`config.mk`:
```
export PLATFORM = ihp-sg13g2
export DESIGN_NAME = elevator_dispatcher_flat
export DESIGN_NICKNAME = d
export VERILOG_FILES = /design/src/rtl/elevator_pkg.sv /design/src/rtl/elevator_dispatcher_if.sv /design/src/rtl/hall_call_fifo.sv /design/src/rtl/elevator_dispatcher.sv /design/src/flat_wrapper.sv
export SDC_FILE = /design/constraint.sdc
export NUM_CORES = 1
export LEC_CHECK = 0
export ABC_AREA = 1
export BUFFER_PORTS_ARGS = -buffer_cell sg13g2_buf_2
export CORE_UTILIZATION = 56
export DETAILED_ROUTE_END_ITERATION = 10
export PLACE_DENSITY_LB_ADDON = 0.05
export SKIP_CTS_REPAIR_TIMING = 1
export SLEW_MARGIN = 20
export SYNTH_ARGS = -nofsm -noshare
export SYNTH_HDL_FRONTEND = slang
export SYNTH_SLANG_ARGS = --single-unit
```
`constraint.sdc`:
```
create_clock -name clk -period 3.15 [get_ports clk]
set_input_delay 0.63 -clock clk [delete_from_list [all_inputs] [get_ports clk]]
set_output_delay 0.63 -clock clk [all_outputs]
set_load 0.02 [all_outputs]
```
`src/rtl/elevator_pkg.sv`:
```
`default_nettype none
// ============================================================================
// elevator_pkg : shared types and helpers for the hall-call dispatcher
// Rev 1.0
// ============================================================================
package elevator_pkg;

    localparam int FLOOR_W = 3;
    localparam int N_CARS  = 3;

    typedef logic [FLOOR_W-1:0] floor_t;

    typedef enum logic [1:0] {
        IDLE  = 2'd0,
        PICK  = 2'd1,
        ISSUE = 2'd2
    } disp_state_t;

    function automatic floor_t abs_diff(floor_t a, floor_t b);
        return (a >= b) ? floor_t'(a - b) : floor_t'(b - a);
    endfunction

endpackage
`default_nettype wire

```
`src/rtl/elevator_dispatcher_if.sv`:
```
`default_nettype none
// ============================================================================
// elevator_dispatcher_if : hall-request, car-status and car-target bundle
// Rev 1.0
// ============================================================================
interface elevator_dispatcher_if
    import elevator_pkg::*;
#(
    parameter int QDEPTH = 4
) ();

    logic                      req_valid;
    floor_t                    req_floor;
    logic                      req_ready;
    floor_t                    car_floor0;
    floor_t                    car_floor1;
    floor_t                    car_floor2;
    logic [N_CARS-1:0]         car_busy;
    logic [N_CARS-1:0]         tgt_valid;
    floor_t                    tgt_floor0;
    floor_t                    tgt_floor1;
    floor_t                    tgt_floor2;
    logic [$clog2(QDEPTH):0]   q_count;
    logic                      drop_dup;

    modport master (
        output req_valid, req_floor, car_floor0, car_floor1, car_floor2, car_busy,
        input  req_ready, tgt_valid, tgt_floor0, tgt_floor1, tgt_floor2, q_count, drop_dup
    );

    modport slave (
        input  req_valid, req_floor, car_floor0, car_floor1, car_floor2, car_busy,
        output req_ready, tgt_valid, tgt_floor0, tgt_floor1, tgt_floor2, q_count, drop_dup
    );

endinterface
`default_nettype wire

```
`src/rtl/hall_call_fifo.sv`:
```
`default_nettype none
// ============================================================================
// hall_call_fifo : circular buffer of pending floors, entries exposed for dedup
// Rev 1.0
// ============================================================================
module hall_call_fifo
    import elevator_pkg::*;
#(
    parameter int QDEPTH = 4
) (
    input  wire logic                      clk,
    input  wire logic                      rst,
    input  wire logic                      push,
    input  wire floor_t                    din,
    input  wire logic                      pop,
    output floor_t                         head,
    output logic [$clog2(QDEPTH):0]        count,
    output logic                           full,
    output logic [QDEPTH-1:0]              entry_valid,
    output floor_t [QDEPTH-1:0]            entries
);

    localparam int PTR_W = $clog2(QDEPTH);

    floor_t [QDEPTH-1:0] r_mem;
    logic   [PTR_W-1:0]  r_wr;
    logic   [PTR_W-1:0]  r_rd;
    logic   [PTR_W:0]    r_count;
    logic                w_push;
    logic                w_pop;

    assign full    = (r_count == (PTR_W+1)'(QDEPTH));
    assign w_push  = push && !full;
    assign w_pop   = pop && (r_count != '0);
    assign head    = r_mem[r_rd];
    assign count   = r_count;
    assign entries = r_mem;

    always_ff @(posedge clk or posedge rst) begin
        if (rst) begin
            r_mem   <= '0;
            r_wr    <= '0;
            r_rd    <= '0;
            r_count <= '0;
        end else begin
            if (w_push) begin
                r_mem[r_wr] <= din;
                r_wr        <= r_wr + 1'b1;
            end
            if (w_pop) begin
                r_rd <= r_rd + 1'b1;
            end
            if (w_push && !w_pop) begin
                r_count <= r_count + 1'b1;
            end else if (w_pop && !w_push) begin
                r_count <= r_count - 1'b1;
            end
        end
    end

    // A slot is live when its distance from the read pointer is below the fill level
    for (genvar j = 0; j < QDEPTH; j++) begin : g_valid
        logic [PTR_W-1:0] w_off;
        assign w_off          = PTR_W'(j) - r_rd;
        assign entry_valid[j] = ({1'b0, w_off} < r_count);
    end

endmodule
`default_nettype wire

```
`src/rtl/elevator_dispatcher.sv`:
```
`default_nettype none
// ============================================================================
// elevator_dispatcher : assigns queued hall calls to the nearest idle car
// Rev 1.0
// ============================================================================
module elevator_dispatcher
    import elevator_pkg::*;
#(
    parameter int QDEPTH = 4
) (
    input  wire logic           clk,
    input  wire logic           rst,
    elevator_dispatcher_if.slave bus
);

    localparam int CNT_W = $clog2(QDEPTH) + 1;

    floor_t                  w_head;
    floor_t [QDEPTH-1:0]     w_entries;
    logic   [QDEPTH-1:0]     w_entry_valid;
    logic   [CNT_W-1:0]      w_count;
    logic                    w_full;
    floor_t [N_CARS-1:0]     w_car_floor;
    floor_t [N_CARS-1:0]     r_tgt_floor;
    disp_state_t             r_state;
    disp_state_t             w_state_nxt;
    logic   [N_CARS-1:0]     r_reserved;
    logic   [N_CARS-1:0]     r_tgt_valid;
    logic   [N_CARS-1:0]     w_idle;
    logic   [1:0]            r_rr;
    logic   [1:0]            w_win;
    logic                    w_found;
    floor_t                  w_best;
    int                      w_c;
    logic                    w_accept;
    logic                    w_dup;
    logic                    w_push;
    logic                    w_pop;
    logic                    w_issue;
    logic                    r_drop_dup;

    assign w_car_floor   = {bus.car_floor2, bus.car_floor1, bus.car_floor0};
    assign w_idle        = ~bus.car_busy & ~r_reserved;
    assign w_accept      = bus.req_valid && !w_full;
    assign w_push        = w_accept && !w_dup;
    assign w_issue       = (r_state == PICK) && (w_idle != '0);

    assign bus.req_ready  = !w_full;
    assign bus.q_count    = w_count;
    assign bus.drop_dup   = r_drop_dup;
    assign bus.tgt_valid  = r_tgt_valid;
    assign bus.tgt_floor0 = r_tgt_floor[0];
    assign bus.tgt_floor1 = r_tgt_floor[1];
    assign bus.tgt_floor2 = r_tgt_floor[2];

    hall_call_fifo #(.QDEPTH(QDEPTH)) u_fifo (
        .clk         (clk),
        .rst         (rst),
        .push        (w_push),
        .din         (bus.req_floor),
        .pop         (w_pop),
        .head        (w_head),
        .count       (w_count),
        .full        (w_full),
        .entry_valid (w_entry_valid),
        .entries     (w_entries)
    );

    // A floor already queued or already handed to a reserved car is redundant
    always_comb begin
        w_dup = 1'b0;
        for (int i = 0; i < QDEPTH; i++) begin
            if (w_entry_valid[i] && (w_entries[i] == bus.req_floor)) w_dup = 1'b1;
        end
        for (int i = 0; i < N_CARS; i++) begin
            if (r_reserved[i] && (r_tgt_floor[i] == bus.req_floor)) w_dup = 1'b1;
        end
    end

    // Scanning from rr_ptr with a strict compare makes ties favour the round-robin order
    always_comb begin
        w_win   = '0;
        w_found = 1'b0;
        w_best  = '1;
        w_c     = 0;
        for (int k = 0; k < N_CARS; k++) begin
            w_c = (int'(r_rr) + k) % N_CARS;
            if (w_idle[w_c] && (!w_found || (abs_diff(w_car_floor[w_c], w_head) < w_best))) begin
                w_found = 1'b1;
                w_best  = abs_diff(w_car_floor[w_c], w_head);
                w_win   = 2'(w_c);
            end
        end
    end

    always_comb begin
        w_state_nxt = r_state;
        w_pop       = 1'b0;
        case (r_state)
            IDLE:    if ((w_count != '0) && (w_idle != '0)) w_state_nxt = PICK;
            PICK:    w_state_nxt = (w_idle != '0) ? ISSUE : IDLE;
            ISSUE: begin
                w_pop       = 1'b1;
                w_state_nxt = IDLE;
            end
            default: w_state_nxt = IDLE;
        endcase
    end

    always_ff @(posedge clk or posedge rst) begin
        if (rst) begin
            r_state     <= IDLE;
            r_reserved  <= '0;
            r_tgt_valid <= '0;
            r_tgt_floor <= '0;
            r_rr        <= '0;
            r_drop_dup  <= 1'b0;
        end else begin
            r_state     <= w_state_nxt;
            r_drop_dup  <= w_accept && w_dup;
            r_tgt_valid <= '0;
            r_reserved  <= r_reserved & ~bus.car_busy;
            if (w_issue) begin
                r_tgt_valid[w_win] <= 1'b1;
                r_tgt_floor[w_win] <= w_head;
                r_reserved[w_win]  <= 1'b1;
                r_rr               <= (w_win == 2'd2) ? 2'd0 : w_win + 2'd1;
            end
        end
    end

endmodule
`default_nettype wire
```
`src/flat_wrapper.sv`:
```
// flat-port wrapper written by rule: the top's interface ports become plain ports
module elevator_dispatcher_flat import elevator_pkg::*;
#(
    parameter int QDEPTH = 4
)
  (clk, rst, bus_req_valid, bus_req_floor, bus_car_floor0, bus_car_floor1, bus_car_floor2, bus_car_busy, bus_req_ready, bus_tgt_valid, bus_tgt_floor0, bus_tgt_floor1, bus_tgt_floor2, bus_q_count, bus_drop_dup);
  elevator_dispatcher_if #(.QDEPTH(QDEPTH)) bus_i ();
  input  wire logic clk;
  input  wire logic rst;
  input wire logic [$bits(bus_i.req_valid)-1:0] bus_req_valid;
  input wire logic [$bits(bus_i.req_floor)-1:0] bus_req_floor;
  input wire logic [$bits(bus_i.car_floor0)-1:0] bus_car_floor0;
  input wire logic [$bits(bus_i.car_floor1)-1:0] bus_car_floor1;
  input wire logic [$bits(bus_i.car_floor2)-1:0] bus_car_floor2;
  input wire logic [$bits(bus_i.car_busy)-1:0] bus_car_busy;
  output wire logic [$bits(bus_i.req_ready)-1:0] bus_req_ready;
  output wire logic [$bits(bus_i.tgt_valid)-1:0] bus_tgt_valid;
  output wire logic [$bits(bus_i.tgt_floor0)-1:0] bus_tgt_floor0;
  output wire logic [$bits(bus_i.tgt_floor1)-1:0] bus_tgt_floor1;
  output wire logic [$bits(bus_i.tgt_floor2)-1:0] bus_tgt_floor2;
  output wire logic [$bits(bus_i.q_count)-1:0] bus_q_count;
  output wire logic [$bits(bus_i.drop_dup)-1:0] bus_drop_dup;
  assign bus_i.req_valid = bus_req_valid;
  assign bus_i.req_floor = bus_req_floor;
  assign bus_i.car_floor0 = bus_car_floor0;
  assign bus_i.car_floor1 = bus_car_floor1;
  assign bus_i.car_floor2 = bus_car_floor2;
  assign bus_i.car_busy = bus_car_busy;
  assign bus_req_ready = bus_i.req_ready;
  assign bus_tgt_valid = bus_i.tgt_valid;
  assign bus_tgt_floor0 = bus_i.tgt_floor0;
  assign bus_tgt_floor1 = bus_i.tgt_floor1;
  assign bus_tgt_floor2 = bus_i.tgt_floor2;
  assign bus_q_count = bus_i.q_count;
  assign bus_drop_dup = bus_i.drop_dup;
  elevator_dispatcher #(.QDEPTH(QDEPTH)) u_core (.clk(clk), .rst(rst), .bus(bus_i));
endmodule
```
==> flow_metrics.py, run 1 <==
metrics = {
    "drt": {
        "ant_nets": 0,
        "wl_metal2_um": 5165,
        "via_count": 2625,
        "wl_metal3_um": 4511,
        "routed_wl_um": 9763,
        "drc": 0,
        "wire_per_inst_um": 21.50,
        "wl_metal4_um": 86,
        "drt_iter0_markers": 191,
        "drt_first_pass_iters": 4,
        "top_layer_used": "Metal4",
        "drt-vias-per-instance": 5.782,
    },
    "global_routing": {
        "grt-ovfl-total": 0,
        "grt_pass1_vias": 2669,
        "grt_usage": 0.08160,
        "grt_max_degree": 9,
        "antenna_found_initial": 0,
        "grt_pass1_wl_um": 16080,
    },
    "critical_path": {
        "crit_top_cell": "nand2_1",
        "cp_max_fo": 8,
        "crit_arrival_ps": 2850,
        "critPathLaunchType": "flip-flop",
        "path_buf_inv": 4,
        "cp.required_ps": 3250,
        "cpMaxStageDelayCell": "dfrbpq_1",
        "worstSetupPathType": "reg -> reg",
        "cp_top_family": "simple AND/OR/NAND/NOR gates",
        "cp-end-kind": "flip-flop",
        "slowest_delay_ps": 240,
    },
    "floorplan": {
        "nWellTaps": 0,
        "initial_core_util": 0.5918,
        "boundaryPins": 35,
        "dieArea_mm2": 0.01696,
        "die_x_um": 130.2,
        "die-height_um": 130.2,
        "core_area_mm2": 0.008578,
        "std_cell_rows": 24,
    },
    "synthesis": {
        "synth_cells": 404,
        "synth.avg_cell_area_um2": 12.57,
        "syn_area_mm2": 0.005077,
        "ys_types": 28,
        "syn-num-nets": 422,
        "yosysWarnings": 1,
        "synth_seq_area_share": 0.3764,
        "synth-seq-cells": 39,
    },
    "placed_design": {
        "io_buffer_count": 34,
        "hpwl_um": 7833,
        "gp_congestion": 0.4876,
    },
    "final_layout": {
        "diodes": 0,
        "area_delta_synth_final_pct": 8.720,
        "nNetsFinal": 473,
        "drive_gt1_frac": 0.1674,
    },
    "cts": {
        "root_buffer": "buf_4",
        "cts_buffer_depth": 2,
        "clock_sinks": 39,
        "clk_latency_ps": 230,
        "cts_tree": "built",
        "cts_buffers": 9,
        "clk_pin_slew_ps": 40,
        "ctsHtreeMaxLevel": 3,
    },
    "sta": {
        "fin_crit_ps": 2755,
        "setup_viol": 0,
        "timing.hold.ws_ps": 264.6,
        "finalCritPeriodShare": 0.8745,
        "drv_fanout": 0,
        "finClkSkew_ps": 4.216,
        "relSlewSlack": 0.8785,
        "drv_slew": 0,
        "max_clock_freq_ghz": 0.3630,
        "rsz0062_at_grt": "false",
        "tns_ps": 0,
        "tightestPinTransition_ps": 304.7,
        "hold_viol": 0,
    },
    "run_status": {
        "status": "finished, final reports clean",
    },
    "worst_hold_path": {
        "hp-class": "reg -> reg",
    },
    "run": {
        "max_cap_viol_count": 0,
    },
}
-- layout by cell type (no fill, tap or decap), types with 8 or more instances in the layout --
cell	instances
buf_4	9
a21oi_1	11
buf_1	10
nor3_1	8
xnor2_1	14
inv_1	49
buf_2	34
nand3_1	22
nand2b_1	8
nor2b_1	12
dfrbpq_1	39
nand2_1	84
nand2_2	19
o21ai_1	36
xor2_1	8
nor2_1	55
-- cells by family (layout without fill, tap and decap cells) --
kind of cell	count (synthesis)	in the layout	synth area share
compound gates	58	58	0.1111
flops	39	39	0.3764
mux	1	1	0.003574
xor+xnor	22	22	0.06290
buf+inv	55	105	0.07041
simple gates	229	229	0.3756
-- Yosys cell counts --
cell	n	area, um^2
a21oi_1	11	99.79
a21oi_2	2	29.03
a221oi_1	3	43.55
a22oi_1	6	65.09
and2_1	4	36.29
and4_1	1	14.52
buf_1	2	14.52
buf_16	1	45.36
buf_4	1	14.52
dfrbpq_1	39	1911
inv_1	48	261.3
inv_2	3	21.77
mux2_1	1	18.14
nand2_1	84	609.6
nand2_2	19	206.8
nand2b_1	8	72.58
nand3_1	22	199.6
nand3b_1	1	12.70
nand4_1	2	21.77
nor2_1	55	399.2
nor2_2	7	76.20
nor2b_1	12	108.9
nor3_1	8	72.58
nor3_2	2	32.66
nor4_1	4	43.55
o21ai_1	36	326.6
xnor2_1	14	203.2
xor2_1	8	116.1
-- area by class of cell --
type	instances	area, um^2
clock buffers	9	130.6
clock inverters	1	5.443
fillers	495	3059
inverters	51	283.0
multi-input cells	310	2809
flip-flops and latches	39	1911
repair buffers	44	381.0
-- worst reg2reg max path, delay by kind of cell, from the launching register on --
family	cells	stage delay [ps]
buffers and inverters	4	500
and+or+nand+nor	23	1820
DFF	1	240
AOI/OAI and AO/OA	1	50
-- sequential cells by signal (all words and copies together), names as in the netlist --
name and cells:
u_core.bus.tgt_floor0 3, u_core.u_fifo.count 3, u_core.r_reserved 3, u_core.u_fifo.r_rd 2
u_core.bus.tgt_valid 3, u_core.bus.tgt_floor2 3, u_core.bus.drop_dup 1, u_core.u_fifo.entries 12
u_core.r_rr 2, u_core.r_state 2, u_core.u_fifo.r_wr 2, u_core.bus.tgt_floor1 3
-- layer usage --
| metal | track usage | vias up |
|---|---|---|
| Metal1 | - | 1422 |
| Metal5 | 0 | - |
| Metal2 | 0.2031 | 1170 |
| Metal4 | 0 | 0 |
| Metal3 | 0.1320 | 33 |
-- path summary, 6_finish.rpt --
check                                                   from                              endpoint  slack, ps  cells past startpoint
setup / recovery           u_core.u_fifo.r_rd[0]$_DFFE_PP0P_  u_core.bus.tgt_floor1[1]$_DFFE_PP0P_        400                     28
setup reg to reg           u_core.u_fifo.r_rd[0]$_DFFE_PP0P_  u_core.bus.tgt_floor1[1]$_DFFE_PP0P_        400                     28
hold reg to reg                u_core.r_state[0]$_DFFE_PP0P_         u_core.r_state[0]$_DFFE_PP0P_        260                      1
hold / removal                 u_core.r_state[0]$_DFFE_PP0P_         u_core.r_state[0]$_DFFE_PP0P_        260                      1
max in group asynchronous                                rst     u_core.bus.tgt_valid[1]$_DFF_PP0_       1640                      5
min in group asynchronous                                rst    u_core.u_fifo.count[1]$_DFFE_PP0P_        760                      2
-- per-stage QoR --
stage / setup WS (ps) / area [um^2] / cells / util
floorplan: 806.3 / 5077 / 404 / -
global placement: 463.1 / 5383 / 444 / 0.6275
detailed placement: 325.2 / 5383 / 444 / 0.6275
CTS: 422.2 / 5519 / 454 / 0.6434
global route: 51.56 / 5519 / 454 / 0.6434
finish: 395.3 / 5519 / 454 / 0.6434
Power of run 1 is left out: the tool's default activity adds up to more than one toggle a clock period on the data nets, which glitch-free logic cannot reach.
==> run 2: changes to the inputs <==
CORE_UTILIZATION = 35   (was 56)
==> flow_metrics.py, run 2 (synthesis results as in run 1) <==
metrics = {
    "drt": {
        "drc": 0,
        "drt_iter0_markers": 120,
        "routed_wl_um": 10700,
        "drt-vias-per-instance": 5.763,
        "drt_first_pass_iters": 4,
        "ant_nets": 0,
        "wire_per_inst_um": 23.52,
        "via_count": 2622,
    },
    "final_layout": {
        "area_delta_synth_final_pct": 8.899,
        "nNetsFinal": 474,
        "multi_input_area_mm2": 0.002809,
        "fillers": 979,
        "layout_commonest_cell": "nand2_1",
        "area.sequential_mm2": 0.001911,
        "diodes": 0,
        "largest_reg_flops": 12,
        "drive_gt1_frac": 0.1692,
        "final_cell_mix": "nand2_1, nor2_1, inv_1",
    },
    "cts": {
        "clk_pin_slew_ps": 40,
        "cts_tree": "built",
        "root_buffer": "buf_4",
        "clk_latency_ps": 230,
        "clock_sinks": 39,
        "cts_buffers": 9,
        "ctsHtreeMaxLevel": 3,
        "cts_buffer_depth": 2,
    },
    "sta": {
        "tns_ps": 0,
        "hold_viol": 0,
        "relSlewSlack": 0.8735,
        "tightestPinTransition_ps": 317.2,
        "drv_fanout": 0,
        "finClkSkew_ps": 6.105,
        "setup_viol": 0,
        "fin_crit_ps": 2649,
        "rsz0062_at_grt": "false",
        "max_clock_freq_ghz": 0.3775,
        "finalCritPeriodShare": 0.8410,
        "drv_slew": 0,
    },
    "floorplan": {
        "die_x_um": 155.4,
        "nWellTaps": 0,
        "std_cell_rows": 31,
        "initial_core_util": 0.3610,
        "boundaryPins": 35,
        "dieArea_mm2": 0.02416,
        "die-height_um": 155.4,
        "core_area_mm2": 0.01406,
    },
    "global_routing": {
        "use_metal2": 0.1667,
        "antenna_found_initial": 0,
        "metal3_usage": 0.09497,
        "gr-max-usage-layer": "Metal2",
        "grt-ovfl-total": 0,
        "grt_usage": 0.06337,
        "grt_max_degree": 9,
        "grt_pass1_wl_um": 17190,
        "grt_pass1_vias": 2701,
        "metal4_usage": 0,
    },
    "run": {
        "max_cap_viol_count": 0,
    },
    "placed_design": {
        "io_buffer_count": 34,
        "gp_congestion": 0.4805,
        "hpwl_um": 8810,
    },
    "critical_path": {
        "cp.depth": 27,
        "cp.required_ps": 3250,
        "worstSetupStartpoint": "bus_car_busy[2]",
        "worstSetupPathType": "in -> reg",
        "r2r.worst_path.cells": 28,
        "cp-end-kind": "flip-flop",
        "cp_top_family": "simple AND/OR/NAND/NOR gates",
        "crit_arrival_ps": 2740,
        "path_buf_inv": 7,
        "r2r_start": "u_core.u_fifo.r_rd[0]$_DFFE_PP0P_",
        "cp_max_fo": 8,
        "slowest_delay_ps": 160,
        "crit_top_cell": "nand2_2",
        "critPathLaunchType": "primary input",
        "r2r_slack_ps": 510,
        "cpMaxStageDelayCell": "nor2_1",
    },
    "worst_hold_path": {
        "hold_depth": 1,
        "worstHoldStart": "u_core.r_state[0]$_DFFE_PP0P_",
        "hp-class": "reg -> reg",
    },
    "run_status": {
        "status": "finished, final reports clean",
    },
}
==> run 2: cell types whose count changed in the layout (fill, tap and decap cells not counted), sizes merged <==
cell	previous run	this run
buf	53	54
==> run 2: per-layer routing <==
layer   wire [um]  vias up
Metal2       6108     1160
Metal3       4351       37
Metal1          -     1425
Metal4        243        0
Metal5          0        -
==> run 2: area by class of cell <==
cell class                      count  share of cell area
Inverter                           51             0.05120
Multi-Input combinational cell    310              0.5080
Sequential cell                    39              0.3456
Clock buffer                        9             0.02363
Clock inverter                      1           0.0009846
Timing Repair Buffer               45             0.07056
==> run 2: path summary, 6_finish.rpt <==
path                                                        endpoint
worst min-delay path                   u_core.r_state[0]$_DFFE_PP0P_
worst max-delay path            u_core.bus.tgt_floor1[1]$_DFFE_PP0P_
worst max register to register  u_core.bus.tgt_floor1[1]$_DFFE_PP0P_
worst min register to register         u_core.r_state[0]$_DFFE_PP0P_
min in group asynchronous              u_core.r_state[0]$_DFFE_PP0P_
max in group asynchronous          u_core.bus.tgt_valid[2]$_DFF_PP0_
==> run 2: metrics by stage <==
stage,std cells,worst slack [ps],util,cell area [um^2],hold slack (ps)
after floorplan,404,806.3,-,5077,240.6
final,455,501.0,0.3932,5528,266.4
after global placement,445,268.4,0.3835,5392,255.1
after CTS,455,473.4,0.3932,5528,267.1
after detailed placement,445,286.1,0.3835,5392,254.1
after global routing,455,174.7,0.3932,5528,293.7
==> run 2: worst reg2reg max path, delay by kind of cell (launching register included) <==
kind,cells,stage delay [ps]
AND/OR/NAND/NOR,24,1830
flip-flops,1,240
AO/OA/AOI/OAI,1,100
buffers and inverters,3,360
Power of run 2 is left out for the same reason.
